<file path="config.mk">
export PLATFORM = ihp-sg13g2
export DESIGN_NAME = codec_ctrl_responder_flat
export DESIGN_NICKNAME = d
export VERILOG_FILES = /design/src/rtl/codec_ctrl_responder_if.sv /design/src/rtl/codec_ctrl_responder.sv /design/src/flat_wrapper.sv
export SDC_FILE = /design/constraint.sdc
export NUM_CORES = 1
export LEC_CHECK = 0
export ABC_AREA = 1
export BUFFER_PORTS_ARGS = -buffer_cell sg13g2_buf_2
export CORE_MARGIN = 20
export CORE_UTILIZATION = 25
export DETAILED_ROUTE_END_ITERATION = 6
export PLACE_DENSITY = 0.44
export SYNTH_ARGS = -nofsm -noshare
export SYNTH_HDL_FRONTEND = slang
export SYNTH_SLANG_ARGS = --single-unit
</file>
<file path="constraint.sdc">
create_clock -name clk -period 1.29 [get_ports clk]
set_input_delay 0.258 -clock clk [delete_from_list [all_inputs] [get_ports clk]]
set_output_delay 0.258 -clock clk [all_outputs]
set_load 0.02 [all_outputs]
</file>
<file path="src/rtl/codec_ctrl_responder_if.sv">
// Serial control link between the codec configurator (master) and the responder (slave).
// The slave treats cs, spi_sck and spi_mosi as asynchronous inputs.
interface codec_ctrl_responder_if;
    logic cs;
    logic spi_sck;
    logic spi_mosi;

    modport master (output cs, output spi_sck, output spi_mosi);
    modport slave  (input  cs, input  spi_sck, input  spi_mosi);
endinterface

</file>
<file path="src/rtl/codec_ctrl_responder.sv">
// In-fabric model of the codec 3-wire control port: shifts 16-bit words, decodes 7-bit
// address plus 9-bit data into a register file with power-on defaults, and reports writes.
module codec_ctrl_responder #(
    parameter int         SYNC_STAGES = 2,
    parameter int         NUM_REGS    = 10,
    parameter logic [6:0] RESET_ADDR  = 7'h0F
) (
    input  logic                  clk,
    input  logic                  reset_n,
    codec_ctrl_responder_if.slave link,
    output logic                  wr_valid,
    output logic [6:0]            wr_addr,
    output logic [8:0]            wr_data,
    output logic                  soft_reset,
    output logic                  addr_err,
    output logic                  frame_err,
    input  logic [3:0]            rd_addr,
    output logic [8:0]            rd_data,
    output logic                  active,
    output logic [8:0]            pwr_down,
    output logic [6:0]            dai_fmt,
    output logic [6:0]            samp_ctrl
);

    localparam int         IDXW       = $clog2(NUM_REGS);
    localparam logic [6:0] NUM_REGS_A = 7'(NUM_REGS);

    typedef enum logic [1:0] {
        ST_IDLE   = 2'd0,
        ST_COMMIT = 2'd1,
        ST_BOTH   = 2'd2
    } state_e;

    function automatic logic [8:0] reg_default(input int idx);
        logic [8:0] val;
        case (idx)
            0:       val = 9'h097;
            1:       val = 9'h097;
            2:       val = 9'h079;
            3:       val = 9'h079;
            4:       val = 9'h00A;
            5:       val = 9'h008;
            6:       val = 9'h09F;
            7:       val = 9'h00A;
            8:       val = 9'h000;
            9:       val = 9'h000;
            default: val = 9'h000;
        endcase
        return val;
    endfunction

    logic [SYNC_STAGES-1:0] cs_sync_q, sck_sync_q, mosi_sync_q;
    logic                   cs_hist_q, sck_hist_q;
    logic                   cs_s, sck_s, mosi_s, cs_rise_s, sck_rise_s;

    state_e      state_q, state_d;
    logic [15:0] shift_q, shift_d, shift_nxt_s;
    logic [4:0]  bitcnt_q, bitcnt_d, cnt_nxt_s;
    logic [6:0]  word_addr_q, word_addr_d;
    logic [8:0]  word_data_q, word_data_d;
    logic [8:0]  regs_q [NUM_REGS];
    logic [8:0]  regs_d [NUM_REGS];
    logic        wr_valid_q, wr_valid_d;
    logic        soft_reset_q, soft_reset_d;
    logic        addr_err_q, addr_err_d;
    logic        frame_err_q, frame_err_d;
    logic [6:0]  wr_addr_q, wr_addr_d;
    logic [8:0]  wr_data_q, wr_data_d;
    logic [8:0]  rd_data_q, rd_data_d;
    logic [IDXW-1:0] idx_s, idx_nx_s;
    logic [6:0]  new_addr_s;

    // Input synchronizers plus one history flop for edge detection.
    always_ff @(posedge clk or negedge reset_n) begin
        if (!reset_n) begin
            cs_sync_q   <= {SYNC_STAGES{1'b1}};
            sck_sync_q  <= {SYNC_STAGES{1'b0}};
            mosi_sync_q <= {SYNC_STAGES{1'b0}};
            cs_hist_q   <= 1'b1;
            sck_hist_q  <= 1'b0;
        end else begin
            cs_sync_q   <= {cs_sync_q[SYNC_STAGES-2:0], link.cs};
            sck_sync_q  <= {sck_sync_q[SYNC_STAGES-2:0], link.spi_sck};
            mosi_sync_q <= {mosi_sync_q[SYNC_STAGES-2:0], link.spi_mosi};
            cs_hist_q   <= cs_sync_q[SYNC_STAGES-1];
            sck_hist_q  <= sck_sync_q[SYNC_STAGES-1];
        end
    end

    assign cs_s       = cs_sync_q[SYNC_STAGES-1];
    assign sck_s      = sck_sync_q[SYNC_STAGES-1];
    assign mosi_s     = mosi_sync_q[SYNC_STAGES-1];
    assign cs_rise_s  = cs_s & ~cs_hist_q;
    assign sck_rise_s = sck_s & ~sck_hist_q;
    assign new_addr_s = shift_nxt_s[15:9];

    // Next-state logic: shifter, frame latch, commit FSM, register file and readback.
    always_comb begin
        shift_nxt_s = shift_q;
        cnt_nxt_s   = bitcnt_q;
        if (sck_rise_s) begin
            shift_nxt_s = {shift_q[14:0], mosi_s};
            cnt_nxt_s   = (bitcnt_q == 5'd31) ? 5'd31 : bitcnt_q + 5'd1;
        end else begin
            cnt_nxt_s   = bitcnt_q;
        end

        state_d      = state_q;
        shift_d      = shift_nxt_s;
        bitcnt_d     = cs_rise_s ? 5'd0 : cnt_nxt_s;
        word_addr_d  = word_addr_q;
        word_data_d  = word_data_q;
        regs_d       = regs_q;
        wr_valid_d   = 1'b0;
        soft_reset_d = 1'b0;
        addr_err_d   = 1'b0;
        frame_err_d  = 1'b0;
        wr_addr_d    = wr_addr_q;
        wr_data_d    = wr_data_q;
        idx_s        = word_addr_q[IDXW-1:0];
        idx_nx_s     = idx_s + {{(IDXW-1){1'b0}}, 1'b1};

        case (state_q)
            ST_IDLE: begin
                if (cs_rise_s && (cnt_nxt_s >= 5'd16)) begin
                    word_addr_d = new_addr_s;
                    word_data_d = shift_nxt_s[8:0];
                    state_d     = ST_COMMIT;
                    // Write/error pulses are registered here so they line up with COMMIT.
                    if (new_addr_s < NUM_REGS_A) begin
                        wr_valid_d = 1'b1;
                        wr_addr_d  = new_addr_s;
                        wr_data_d  = shift_nxt_s[8:0];
                    end else if (new_addr_s == RESET_ADDR) begin
                        wr_valid_d   = 1'b1;
                        soft_reset_d = 1'b1;
                        wr_addr_d    = RESET_ADDR;
                        wr_data_d    = shift_nxt_s[8:0];
                    end else begin
                        addr_err_d = 1'b1;
                    end
                end else if (cs_rise_s) begin
                    frame_err_d = 1'b1;
                end else begin
                    state_d = ST_IDLE;
                end
            end
            ST_COMMIT: begin
                frame_err_d = cs_rise_s;
                if (word_addr_q < NUM_REGS_A) begin
                    regs_d[idx_s] = word_data_q;
                end else if (word_addr_q == RESET_ADDR) begin
                    for (int i = 0; i < NUM_REGS; i++) begin
                        regs_d[i] = reg_default(i);
                    end
                end else begin
                    regs_d = regs_q;
                end
                // LRINBOTH / LRHPBOTH mirror the write into the paired right-channel register.
                if (((word_addr_q == 7'h00) || (word_addr_q == 7'h02)) && word_data_q[8]) begin
                    state_d    = ST_BOTH;
                    wr_valid_d = 1'b1;
                    wr_addr_d  = word_addr_q + 7'd1;
                    wr_data_d  = word_data_q;
                end else begin
                    state_d = ST_IDLE;
                end
            end
            ST_BOTH: begin
                frame_err_d      = cs_rise_s;
                regs_d[idx_nx_s] = word_data_q;
                state_d          = ST_IDLE;
            end
            default: begin
                state_d = ST_IDLE;
            end
        endcase

        if ({3'b000, rd_addr} < NUM_REGS_A) begin
            rd_data_d = regs_d[rd_addr];
        end else begin
            rd_data_d = 9'h000;
        end
    end

    // State, datapath and register-file flops.
    always_ff @(posedge clk or negedge reset_n) begin
        if (!reset_n) begin
            state_q      <= ST_IDLE;
            shift_q      <= 16'h0000;
            bitcnt_q     <= 5'd0;
            word_addr_q  <= 7'h00;
            word_data_q  <= 9'h000;
            wr_valid_q   <= 1'b0;
            soft_reset_q <= 1'b0;
            addr_err_q   <= 1'b0;
            frame_err_q  <= 1'b0;
            wr_addr_q    <= 7'h00;
            wr_data_q    <= 9'h000;
            rd_data_q    <= 9'h000;
            for (int i = 0; i < NUM_REGS; i++) begin
                regs_q[i] <= reg_default(i);
            end
        end else begin
            state_q      <= state_d;
            shift_q      <= shift_d;
            bitcnt_q     <= bitcnt_d;
            word_addr_q  <= word_addr_d;
            word_data_q  <= word_data_d;
            wr_valid_q   <= wr_valid_d;
            soft_reset_q <= soft_reset_d;
            addr_err_q   <= addr_err_d;
            frame_err_q  <= frame_err_d;
            wr_addr_q    <= wr_addr_d;
            wr_data_q    <= wr_data_d;
            rd_data_q    <= rd_data_d;
            for (int i = 0; i < NUM_REGS; i++) begin
                regs_q[i] <= regs_d[i];
            end
        end
    end

    assign wr_valid   = wr_valid_q;
    assign wr_addr    = wr_addr_q;
    assign wr_data    = wr_data_q;
    assign soft_reset = soft_reset_q;
    assign addr_err   = addr_err_q;
    assign frame_err  = frame_err_q;
    assign rd_data    = rd_data_q;
    assign active     = regs_q[9][0];
    assign pwr_down   = regs_q[6];
    assign dai_fmt    = regs_q[7][6:0];
    assign samp_ctrl  = regs_q[8][6:0];

endmodule
</file>
<file path="src/flat_wrapper.sv">
// flat-port wrapper written by rule: the top's interface ports become plain ports
module codec_ctrl_responder_flat 
#(
    parameter int         SYNC_STAGES = 2,
    parameter int         NUM_REGS    = 10,
    parameter logic [6:0] RESET_ADDR  = 7'h0F
)
  (clk, reset_n, wr_valid, wr_addr, wr_data, soft_reset, addr_err, frame_err, rd_addr, rd_data, active, pwr_down, dai_fmt, samp_ctrl, link_cs, link_spi_sck, link_spi_mosi);
  codec_ctrl_responder_if link_i ();
  input  logic clk;
  input  logic reset_n;
  output logic wr_valid;
  output logic [6:0] wr_addr;
  output logic [8:0] wr_data;
  output logic soft_reset;
  output logic addr_err;
  output logic frame_err;
  input  logic [3:0] rd_addr;
  output logic [8:0] rd_data;
  output logic active;
  output logic [8:0] pwr_down;
  output logic [6:0] dai_fmt;
  output logic [6:0] samp_ctrl;
  input wire logic [$bits(link_i.cs)-1:0] link_cs;
  input wire logic [$bits(link_i.spi_sck)-1:0] link_spi_sck;
  input wire logic [$bits(link_i.spi_mosi)-1:0] link_spi_mosi;
  assign link_i.cs = link_cs;
  assign link_i.spi_sck = link_spi_sck;
  assign link_i.spi_mosi = link_spi_mosi;
  codec_ctrl_responder #(.SYNC_STAGES(SYNC_STAGES), .NUM_REGS(NUM_REGS), .RESET_ADDR(RESET_ADDR)) u_core (.clk(clk), .reset_n(reset_n), .link(link_i), .wr_valid(wr_valid), .wr_addr(wr_addr), .wr_data(wr_data), .soft_reset(soft_reset), .addr_err(addr_err), .frame_err(frame_err), .rd_addr(rd_addr), .rd_data(rd_data), .active(active), .pwr_down(pwr_down), .dai_fmt(dai_fmt), .samp_ctrl(samp_ctrl));
endmodule
</file>
==> results.json, run 1 <==
{
  "core_sq_um": 69100,
  "diodes": 0,
  "taps": 0,
  "clkSinkCount": 166,
  "hold_viol_final": 0,
  "start_util_pct": 25.4,
  "grt_max_degree": 17,
  "h-tree-depth": 5,
  "grt_pass1_vias": 11400,
  "dp_hpwl_mm": 45.3,
  "first_pass_iters": 4,
  "setup_slack_ns": -0.450,
  "timing.final.crit_share_pct": 135,
  "design_area_sq_um": 26400,
  "nets": 1971,
  "drv_fanout": 1,
  "worst_pin_slew_ns": 0.374,
  "cp.required_ns": 1.55,
  "final_common_cell": "buf_1",
  "clockRootBuffer": "buf_8",
  "final_cell_mix": "buf_1 (414), nand2_1 (199), nand3_1 (169)",
  "ant_nets": 0,
  "final_layout_size_suffix_gt1_share_pct": 29.8,
  "hold_depth": 4,
  "finalWeightedCongestion": 0.507,
  "status": "finished with violations",
  "cts_tree": "built",
  "die_y_um": 305,
  "die_x_um": 305,
  "io_pins": 62,
  "rr_worst_depth": 15,
  "min_period_ns": 1.74,
  "fillCellCount": 4540,
  "via_count": 11100,
  "slew_headroom_pct": 85.1,
  "grt_setup_unrepaired": "yes",
  "die-area_sq_um": 93100,
  "min_to": "u_core.rd_data[5]",
  "drv_cap": 0,
  "fin_skew_ns": 0.00861,
  "syn-num-nets": 1304,
  "drt_first_iter_violations": 462,
  "clk_latency_ns": 0.38,
  "cts_buffers": 49,
  "std_cell_rows": 69,
  "synth.distinct_cells": 32,
  "worstSetupPathType": "reg2reg",
  "vias_per_cell": 5.66,
  "wl_per_cell_um": 30.0,
  "grt_pass1_wl_mm": 86.0,
  "reg2reg_to": "u_core.rd_data[7]",
  "max_freq_ghz": 0.575,
  "final-setup-viol-count": 94,
  "tns_ns": -13.69,
  "ys_seq_elements": 166,
  "placed_area_sq_um": 21900,
  "violations": "fanout limit, setup timing",
  "reg2reg_slack_ns": -0.45,
  "grt-ovfl-total": 0,
  "syn-cell-area_sq_um": 17600,
  "drv_slew": 0,
  "arrival_ns": 2.00,
  "grt_use_total_pct": 8.23,
  "syn_avg_cell_area_sq_um": 13.6,
  "synth_cells": 1295,
  "path_max_fanout": 4,
  "worst_setup_path_start_kind": "register",
  "port-buffer-count": 61,
  "synth_warnings": 1,
  "p_per_area_nw_per_um2": 508,
  "min-delay-start": "rd_addr[3]",
  "drcViolationCount": 0,
  "cts_buffer_depth": 3,
  "antenna_found_initial": 0,
  "r2r-start": "u_core.word_addr_q[6]",
  "hold_class": "in2reg",
  "irDropWorstVdd_uv": 17100,
  "ys_seq_area_share_pct": 46.3,
  "end_kind": "register",
  "area_growth_pct": 50.2,
  "routed_wl_mm": 59.0,
  "cellLeakagePower_nw": 2830,
  "clk_pin_slew_ns": 0.03
}
==> worst max-delay path, stage by stage, from the launching register on <==
cell and delay (ns):
dfrbpq_2 0.19, nor2_2 0.06, nand2_2 0.07, buf_8 0.09
nor2b_2 0.07, nand2_2 0.09, buf_8 0.10, buf_8 0.07
o21ai_1 0.25, buf_8 0.16, buf_2 0.08, buf_8 0.07
a22oi_1 0.07, nand2_1 0.05, nand3_1 0.13, nand2_1 0.05
==> metrics by stage <==
stage | hold slack (ns) | util (%) | instances | power (mW) | setup WS [ns]
final | 0.131 | 38.2 | 1967 | 13.4 | -0.450
after global routing | 0.112 | 38.2 | 1967 | 13.8 | -0.576
after CTS | 0.114 | 36.5 | 1941 | 13.5 | -0.462
after detailed placement | 0.185 | 31.8 | 1780 | 7.88 | -0.633
after global placement | 0.185 | 31.8 | 1780 | 7.88 | -0.663
after floorplan | 0.184 | - | 1295 | 7.52 | -0.0579
==> layout make-up <==
class | instances | area (sq um) | share of cell area [%]
multi-input cells | 914 | 8530 | 32.3
flip-flops and latches | 166 | 8150 | 30.8
repair buffers | 713 | 7460 | 28.2
clock buffers | 50 | 1510 | 5.72
inverters | 118 | 735 | 2.78
clock inverters | 6 | 32.7 | 0.124
==> layer usage <==
layer / vias to the layer above / track usage, % / wire length (um)
Metal4: 4 / 0.307 / 2640
Metal5: - / 0 / 111
Metal3: 308 / 13.5 / 26700
Metal2: 5158 / 19.7 / 29500
Metal1: 5662 / - / -
==> flip-flops by register name (all words and copies together), names as in the netlist, 9 cells and up <==
register,count
u_core.rd_data,9
u_core.wr_data,9
u_core.regs_q,66
u_core.shift_q,16
u_core.word_data_q,9
u_core.pwr_down,9
==> how the worst max path moves through the flow <==
| stage | from | endpoint | slack, ns | cells after the start |
|---|---|---|---|---|
| detailed placement | u_core.state_q[0] | u_core.rd_data[0] | -0.63 | 13 |
| global placement | u_core.state_q[0] | u_core.rd_data[0] | -0.66 | 13 |
| finish | u_core.word_addr_q[6] | u_core.rd_data[7] | -0.45 | 15 |
| floorplan | u_core.word_addr_q[1] | u_core.rd_data[0] | -0.06 | 13 |
| CTS | u_core.word_addr_q[6] | u_core.rd_data[0] | -0.46 | 13 |
| global route | u_core.word_addr_q[6] | u_core.rd_data[0] | -0.58 | 12 |
==> cell families after synthesis <==
| kind of cell | Yosys count | share of synthesized area (%) |
|---|---|---|
| flip-flops | 166 | 46.3 |
| multiplexers | 8 | 0.826 |
| buffers and inverters | 215 | 9.19 |
| XOR/XNOR | 1 | 0.0826 |
| AND/OR/NAND/NOR | 768 | 36.2 |
| AO/OA/AOI/OAI | 137 | 7.43 |
==> report_power, final <==
part	internal [mW]	total, mW	switching (mW)
sequential	7.14	7.18	0.0430
combinational	0.271	0.688	0.416
clock	3.70	5.54	1.83
total	11.1	13.4	2.29
==> timing repair <==
action / 4_1_cts / 5_1_grt
setup buffers: 119 / 91
gates resized for setup: 170 / 194
setup endpoints to repair: 104 / 130
hold buffers: 3 / 0
pin swaps: 79 / 86
hold endpoints to repair: 3 / 0
==> Yosys cell counts, drive strengths merged <==
library cell / number / area (sq um)
dfrbpq: 166 / 8130
nor3: 42 / 403
nor4: 1 / 10.9
nand2: 278 / 2100
xnor2: 1 / 14.5
nand4: 14 / 152
nor2: 184 / 1390
a22oi: 26 / 282
and3: 3 / 38.1
nor2b: 30 / 276
nand3: 169 / 1530
and2: 23 / 209
mux2: 8 / 145
a21oi: 50 / 459
nand3b: 9 / 114
buf: 97 / 943
nand2b: 13 / 123
a21o: 3 / 38.1
inv: 118 / 671
o21ai: 58 / 526
or2: 2 / 18.1
(Power assumes the default switching activity.)
==> run 2: changes to the inputs <==
- CELL_PAD_IN_SITES_DETAIL_PLACEMENT: not set -> 1
- CELL_PAD_IN_SITES_GLOBAL_PLACEMENT: not set -> 1
- PLACE_DENSITY: 0.44 -> 0.53
==> run 2 against run 1 <==
- the flow still finishes with violations (fanout limit, setup timing)
- first-iteration DRC count increased by 5.2%
- combinational power is 0.6% lower
- register-to-register slack hardly changed
- global-route usage is 0.46 points higher
==> results.json, run 2 (synthesis gave the netlist of run 1 again) <==
{
  "status": "finished with violations",
  "violations": "fanout limit, setup timing",
  "wl_metal2_mm": 32.5,
  "min_period_ns": 1.75,
  "irDropWorstVdd_uv": 20100,
  "drv_cap": 0,
  "cts_tree": "built",
  "critical_path.most_common_cell": "nand3_1",
  "wl_per_cell_um": 32.6,
  "cp.required_ns": 1.55,
  "grt_max_degree": 17,
  "routed_wl_mm": 63.4,
  "cts_buffer_depth": 3,
  "final_cell_mix": "buf_1 (390), nand2_1 (200), nand3_1 (169)",
  "grt_pass1_vias": 11900,
  "setup_slack_ns": -0.457,
  "die-area_sq_um": 93100,
  "arrival_ns": 2.00,
  "core_sq_um": 69100,
  "taps": 0,
  "std_cell_rows": 69,
  "r2r-start": "u_core.word_addr_q[2]",
  "via_count": 11200,
  "clk_pin_slew_ns": 0.03,
  "grt-ovfl-total": 0,
  "first_pass_iters": 5,
  "area_growth_pct": 52.0,
  "critPathSlowestCell": "dfrbpq_2",
  "worst_pin_slew_ns": 0.301,
  "vias_per_cell": 5.76,
  "cpPeakStageDelay_ns": 0.24,
  "metal3_length_mm": 28.8,
  "start_util_pct": 25.4,
  "tns_ns": -14.95,
  "drv_fanout": 1,
  "power_switching_share_pct": 17.3,
  "largest_reg_flops": 66,
  "min-delay-start": "rd_addr[3]",
  "die_y_um": 305,
  "fin_skew_ns": 0.00938,
  "grt_setup_unrepaired": "yes",
  "cellLeakagePower_nw": 2660,
  "final_layout_size_suffix_gt1_share_pct": 31.0,
  "path_cells": "inv_2 > nor3_2 > buf_2 > nand2_2 > buf_1 > buf_2 > nor2_1 > nor2_1 > nand3_1 > nand3_1 > nand3_1 > buf_4 > nand3_1 > nand2_1",
  "p_per_area_nw_per_um2": 503,
  "crit_buf_inv": 5,
  "antenna_found_initial": 0,
  "fillCellCount": 5062,
  "io_pins": 62,
  "final_common_cell": "buf_1",
  "grt_pass1_wl_mm": 90.7,
  "fin_util_pct": 38.7,
  "pwr-share-clk_pct": 41.4,
  "drt_first_iter_violations": 486,
  "hold_viol_final": 0,
  "max_freq_ghz": 0.572,
  "port-buffer-count": 61,
  "metal4WireLength_mm": 2.20,
  "timing.final.crit_share_pct": 135,
  "path_max_fanout": 6,
  "final-setup-viol-count": 91,
  "drcViolationCount": 0,
  "cts_buffers": 49,
  "hold_class": "in2reg",
  "grt_use_total_pct": 8.69,
  "finalWeightedCongestion": 0.520,
  "dp_hpwl_mm": 49.2,
  "h-tree-depth": 5,
  "die_x_um": 305,
  "clockRootBuffer": "buf_8",
  "placed_area_sq_um": 22000,
  "worstSetupPathType": "reg2reg",
  "cp-startpoint": "u_core.word_addr_q[2]",
  "worst_setup_path_start_kind": "register",
  "drv_slew": 0,
  "regMostFlops": "u_core.regs_q",
  "critPathTopFamily": "simple AND/OR/NAND/NOR gates",
  "seqPwrFrac_pct": 53.5,
  "intPower_mw": 11.1,
  "power_mw": 13.4,
  "design_area_sq_um": 26700,
  "p_switching_mw": 2.33,
  "clk_latency_ns": 0.38,
  "ant_nets": 0,
  "end_kind": "register",
  "biggestRegsByFlops": "u_core.regs_q x66, u_core.shift_q x16",
  "combPwrFrac_pct": 5.1,
  "diodes": 0,
  "slew_headroom_pct": 88.0,
  "clkSinkCount": 166,
  "nets": 1953
}
[run 2: timing repair]
action,in CTS,in global routing
endpoints found under the setup margin,122,129
hold buffers,3,0
resized for setup,176,235
pin swaps,56,121
hold endpoints to repair,3,0
cloned,0,0
setup buffers,78,88
[run 2: area by class of cell]
class,instances,area (sq um),share of cell area [%]
Multi-Input combinational cell,914,8580,32.1
Sequential cell,166,8150,30.5
Timing Repair Buffer,695,7710,28.8
Clock buffer,50,1510,5.66
Inverter,118,738,2.76
Clock inverter,6,32.7,0.122
[run 2: metrics by stage]
step,std cells,setup slack [ns],hold WS [ns]
after floorplan,1295,-0.0579,0.184
after global placement,1782,-0.524,0.185
after detailed placement,1783,-0.532,0.185
after CTS,1904,-0.352,0.0992
after global routing,1949,-0.568,0.131
final,1949,-0.457,0.130
[run 2: path summary, 6_finish.rpt]
kind / to / slack (ns) / depth (start not counted)
max: u_core.rd_data[0] / -0.46 / 14
min: u_core.rd_data[4] / 0.13 / 4
max reg2reg: u_core.rd_data[0] / -0.46 / 14
min reg2reg: u_core.mosi_sync_q[1] / 0.19 / 0
max in group asynchronous: u_core.regs_q[26] / 0.58 / 4
min in group asynchronous: u_core.regs_q[40] / 0.39 / 2
[run 2: worst min-delay path: cells and delay by family]
family | cells | cell delay, ns
AND/OR/NAND/NOR | 3 | 0.13
buffers and inverters | 1 | 0.08
[run 2: power by group through the flow]
| stage | sequential (mW) | combinational [mW] | clock, mW |
|---|---|---|---|
| after floorplan | 7.25 | 0.276 | 0 |
| after global placement | 7.24 | 0.663 | 0 |
| after detailed placement | 7.24 | 0.666 | 0 |
| after CTS | 7.18 | 0.681 | 5.64 |
| after global routing | 7.19 | 0.756 | 5.87 |
| final | 7.18 | 0.684 | 5.57 |
[run 2: metal layers]
metal	GRT usage [%]	share of wire, %	vias to the layer above
Metal5	0	0	-
Metal2	20.4	51	5371
Metal3	14.4	45	242
Metal4	0.572	3.5	0
Metal1	-	-	5610
==> run 3: changes to the inputs <==
--- a/config.mk
+++ b/config.mk
@@ -7,5 +7,4 @@
 export LEC_CHECK = 0
 export ABC_AREA = 1
-export BUFFER_PORTS_ARGS = -buffer_cell sg13g2_buf_2
 export CELL_PAD_IN_SITES_DETAIL_PLACEMENT = 1
 export CELL_PAD_IN_SITES_GLOBAL_PLACEMENT = 1
@@ -13,5 +12,6 @@
 export CORE_UTILIZATION = 25
 export DETAILED_ROUTE_END_ITERATION = 6
-export PLACE_DENSITY = 0.53
+export DONT_BUFFER_PORTS = 1
+export PLACE_DENSITY = 0.51
 export SYNTH_ARGS = -nofsm -noshare
 export SYNTH_HDL_FRONTEND = slang
==> constraint.sdc (replaced) <==
create_clock -name clk -period 1.29 [get_ports clk]
set_input_delay 0.0645 -clock clk [delete_from_list [all_inputs] [get_ports clk]]
set_output_delay 0.0645 -clock clk [all_outputs]
set_load 0.02 [all_outputs]
==> run 3 against run 2 <==
- the run ends with hold timing, fanout limit, setup timing unresolved
- critical endpoint unchanged
- core utilization down 2.4 points
- combinational power down 29%
- sequential power about the same
==> results.json, run 3 (synthesis gave the netlist of run 1 again) <==
{
  "wl_per_cell_um": 33.9,
  "grt_setup_unrepaired": "yes",
  "worstSetupPathType": "reg2reg",
  "pwr-share-clk_pct": 42.0,
  "biggestRegsByFlops": "u_core.regs_q x66, u_core.shift_q x16",
  "largest_reg_flops": 66,
  "path_max_fanout": 5,
  "grt_pass1_vias": 11200,
  "final_cell_mix": "buf_1 (350), nand2_1 (203), nand3_1 (169)",
  "grtUsagemetal4_pct": 0.0412,
  "core_sq_um": 69100,
  "setup_slack_ns": -0.392,
  "p_switching_mw": 2.22,
  "first_pass_iters": 4,
  "slew_headroom_pct": 81.8,
  "final_common_cell": "buf_1",
  "critical_path.most_common_cell": "nand3_1",
  "std_cell_rows": 69,
  "intPower_mw": 11.0,
  "worst_setup_path_start_kind": "register",
  "final-setup-viol-count": 91,
  "routed_wl_mm": 61.5,
  "irDropWorstVdd_uv": 27100,
  "path_cells": "buf_1 > nor2_2 > buf_1 > buf_1 > buf_2 > nand2_2 > nor2_2 > nor2b_2 > nor3_2 > nand3_1 > nand3_1 > buf_4 > nand3_1 > nand3_1 > nand2_1",
  "clk_latency_ns": 0.38,
  "port-buffer-count": 0,
  "grt_max_degree": 167,
  "rr_worst_depth": 15,
  "cellLeakagePower_nw": 2760,
  "hold-worst-slack_ns": -0.181,
  "fin_skew_ns": 0.0112,
  "hold_viol_final": 135,
  "clockRootBuffer": "buf_8",
  "min_to": "u_core.rd_data[4]",
  "ant_nets": 0,
  "dp_hpwl_mm": 46.2,
  "drv_slew": 0,
  "max_freq_ghz": 0.595,
  "drv_cap": 0,
  "hold_depth": 3,
  "dp.cells": 1664,
  "min-delay-start": "rd_addr[3]",
  "critPathSlowestCell": "dfrbpq_2",
  "seqPwrFrac_pct": 54.3,
  "drv_fanout": 3,
  "worst_pin_slew_ns": 0.456,
  "reg2reg_slack_ns": -0.39,
  "power_switching_share_pct": 16.8,
  "vias_per_cell": 5.87,
  "drt_first_iter_violations": 475,
  "final_layout_size_suffix_gt1_share_pct": 28.2,
  "nets": 1816,
  "regArea_sq_um": 8140,
  "multi_input_comb_area_sq_um": 8630,
  "fillCellCount": 5032,
  "drcViolationCount": 0,
  "grt.busiest_layer": "Metal2",
  "cpPeakStageDelay_ns": 0.22,
  "die_x_um": 305,
  "h-tree-depth": 5,
  "finalWeightedCongestion": 0.484,
  "combPwrFrac_pct": 3.7,
  "start_util_pct": 25.4,
  "arrival_ns": 1.94,
  "diodes": 0,
  "antenna_found_initial": 0,
  "hold_class": "in2reg",
  "cts_buffer_depth": 3,
  "instances_no_fill": 1812,
  "grt_use_metal2_pct": 20.3,
  "clk_pin_slew_ns": 0.03,
  "regMostFlops": "u_core.regs_q",
  "power_mw": 13.3,
  "io_pins": 62,
  "die-area_sq_um": 93100,
  "p_per_area_nw_per_um2": 529,
  "area_growth_pct": 42.6,
  "r2r-start": "u_core.word_addr_q[2]",
  "cts_buffers": 49,
  "metal3_usage_pct": 14.1,
  "cp.required_ns": 1.55,
  "taps": 0,
  "end_kind": "register",
  "violations": "hold timing, fanout limit, setup timing",
  "place_ws_ns": -0.504,
  "grt_pass1_wl_mm": 87.8,
  "timing.final.crit_share_pct": 130,
  "via_count": 10600,
  "die_y_um": 305,
  "grt-ovfl-total": 0,
  "clkSinkCount": 166,
  "min_period_ns": 1.68,
  "reg2reg_to": "u_core.rd_data[0]",
  "cts_tree": "built",
  "status": "finished with violations",
  "fin_util_pct": 36.3,
  "grt_use_total_pct": 8.45
}
-- run 3: final cells by class --
class,count,area share (%)
Timing Repair Buffer,558,24.1
Inverter,118,2.87
Clock buffer,50,6.03
Sequential cell,166,32.5
Clock inverter,6,0.130
Multi-Input combinational cell,914,34.4
-- run 3: layer usage --
layer,routed length (um),vias to the layer above
Metal1,-,5331
Metal2,31500,5112
Metal3,28300,199
Metal4,1680,0
Metal5,0,-
-- run 3: worst max-delay path by stage --
stage	startpoint	endpoint	depth (start not counted)
final	u_core.word_addr_q[2]	u_core.rd_data[0]	15
after global routing	u_core.state_q[0]	u_core.rd_data[0]	14
after CTS	u_core.state_q[0]	u_core.rd_data[0]	14
after detailed placement	u_core.state_q[0]	u_core.rd_data[3]	15
after global placement	u_core.word_addr_q[3]	u_core.rd_data[0]	14
after floorplan	u_core.word_addr_q[1]	u_core.rd_data[0]	13
-- run 3: critical path: cells and delay by family (launching register included) --
family | cells | cell delay, ns
DFF | 1 | 0.22
buffers and inverters | 5 | 0.46
and+or+nand+nor | 10 | 0.89
-- run 3: power by group through the flow --
stage / clock network [mW] / registers, mW / logic, mW
2_1_floorplan: 0 / 7.25 / 0.276
3_3_place_gp: 0 / 7.26 / 0.428
3_5_place_dp: 0 / 7.26 / 0.433
4_1_cts: 5.64 / 7.20 / 0.457
5_1_grt: 5.87 / 7.21 / 0.545
6_report: 5.57 / 7.20 / 0.489
-- run 3: timing repair --
item / CTS / global route
endpoints found under the hold margin: 104 / 49
cloned: 0 / 0
gates resized for setup: 183 / 175
hold buffers: 3 / 3
setup buffers: 53 / 67
pin swaps: 54 / 86
setup endpoints to repair: 108 / 127
-- run 3: per-stage QoR --
stage	setup TNS, ns	area [sq um]
after floorplan	-0.291	17600
after global placement	-18.29	20800
after detailed placement	-19.98	20800
after CTS	-11.57	23800
after global routing	-26.02	25100
final	-14.51	25100
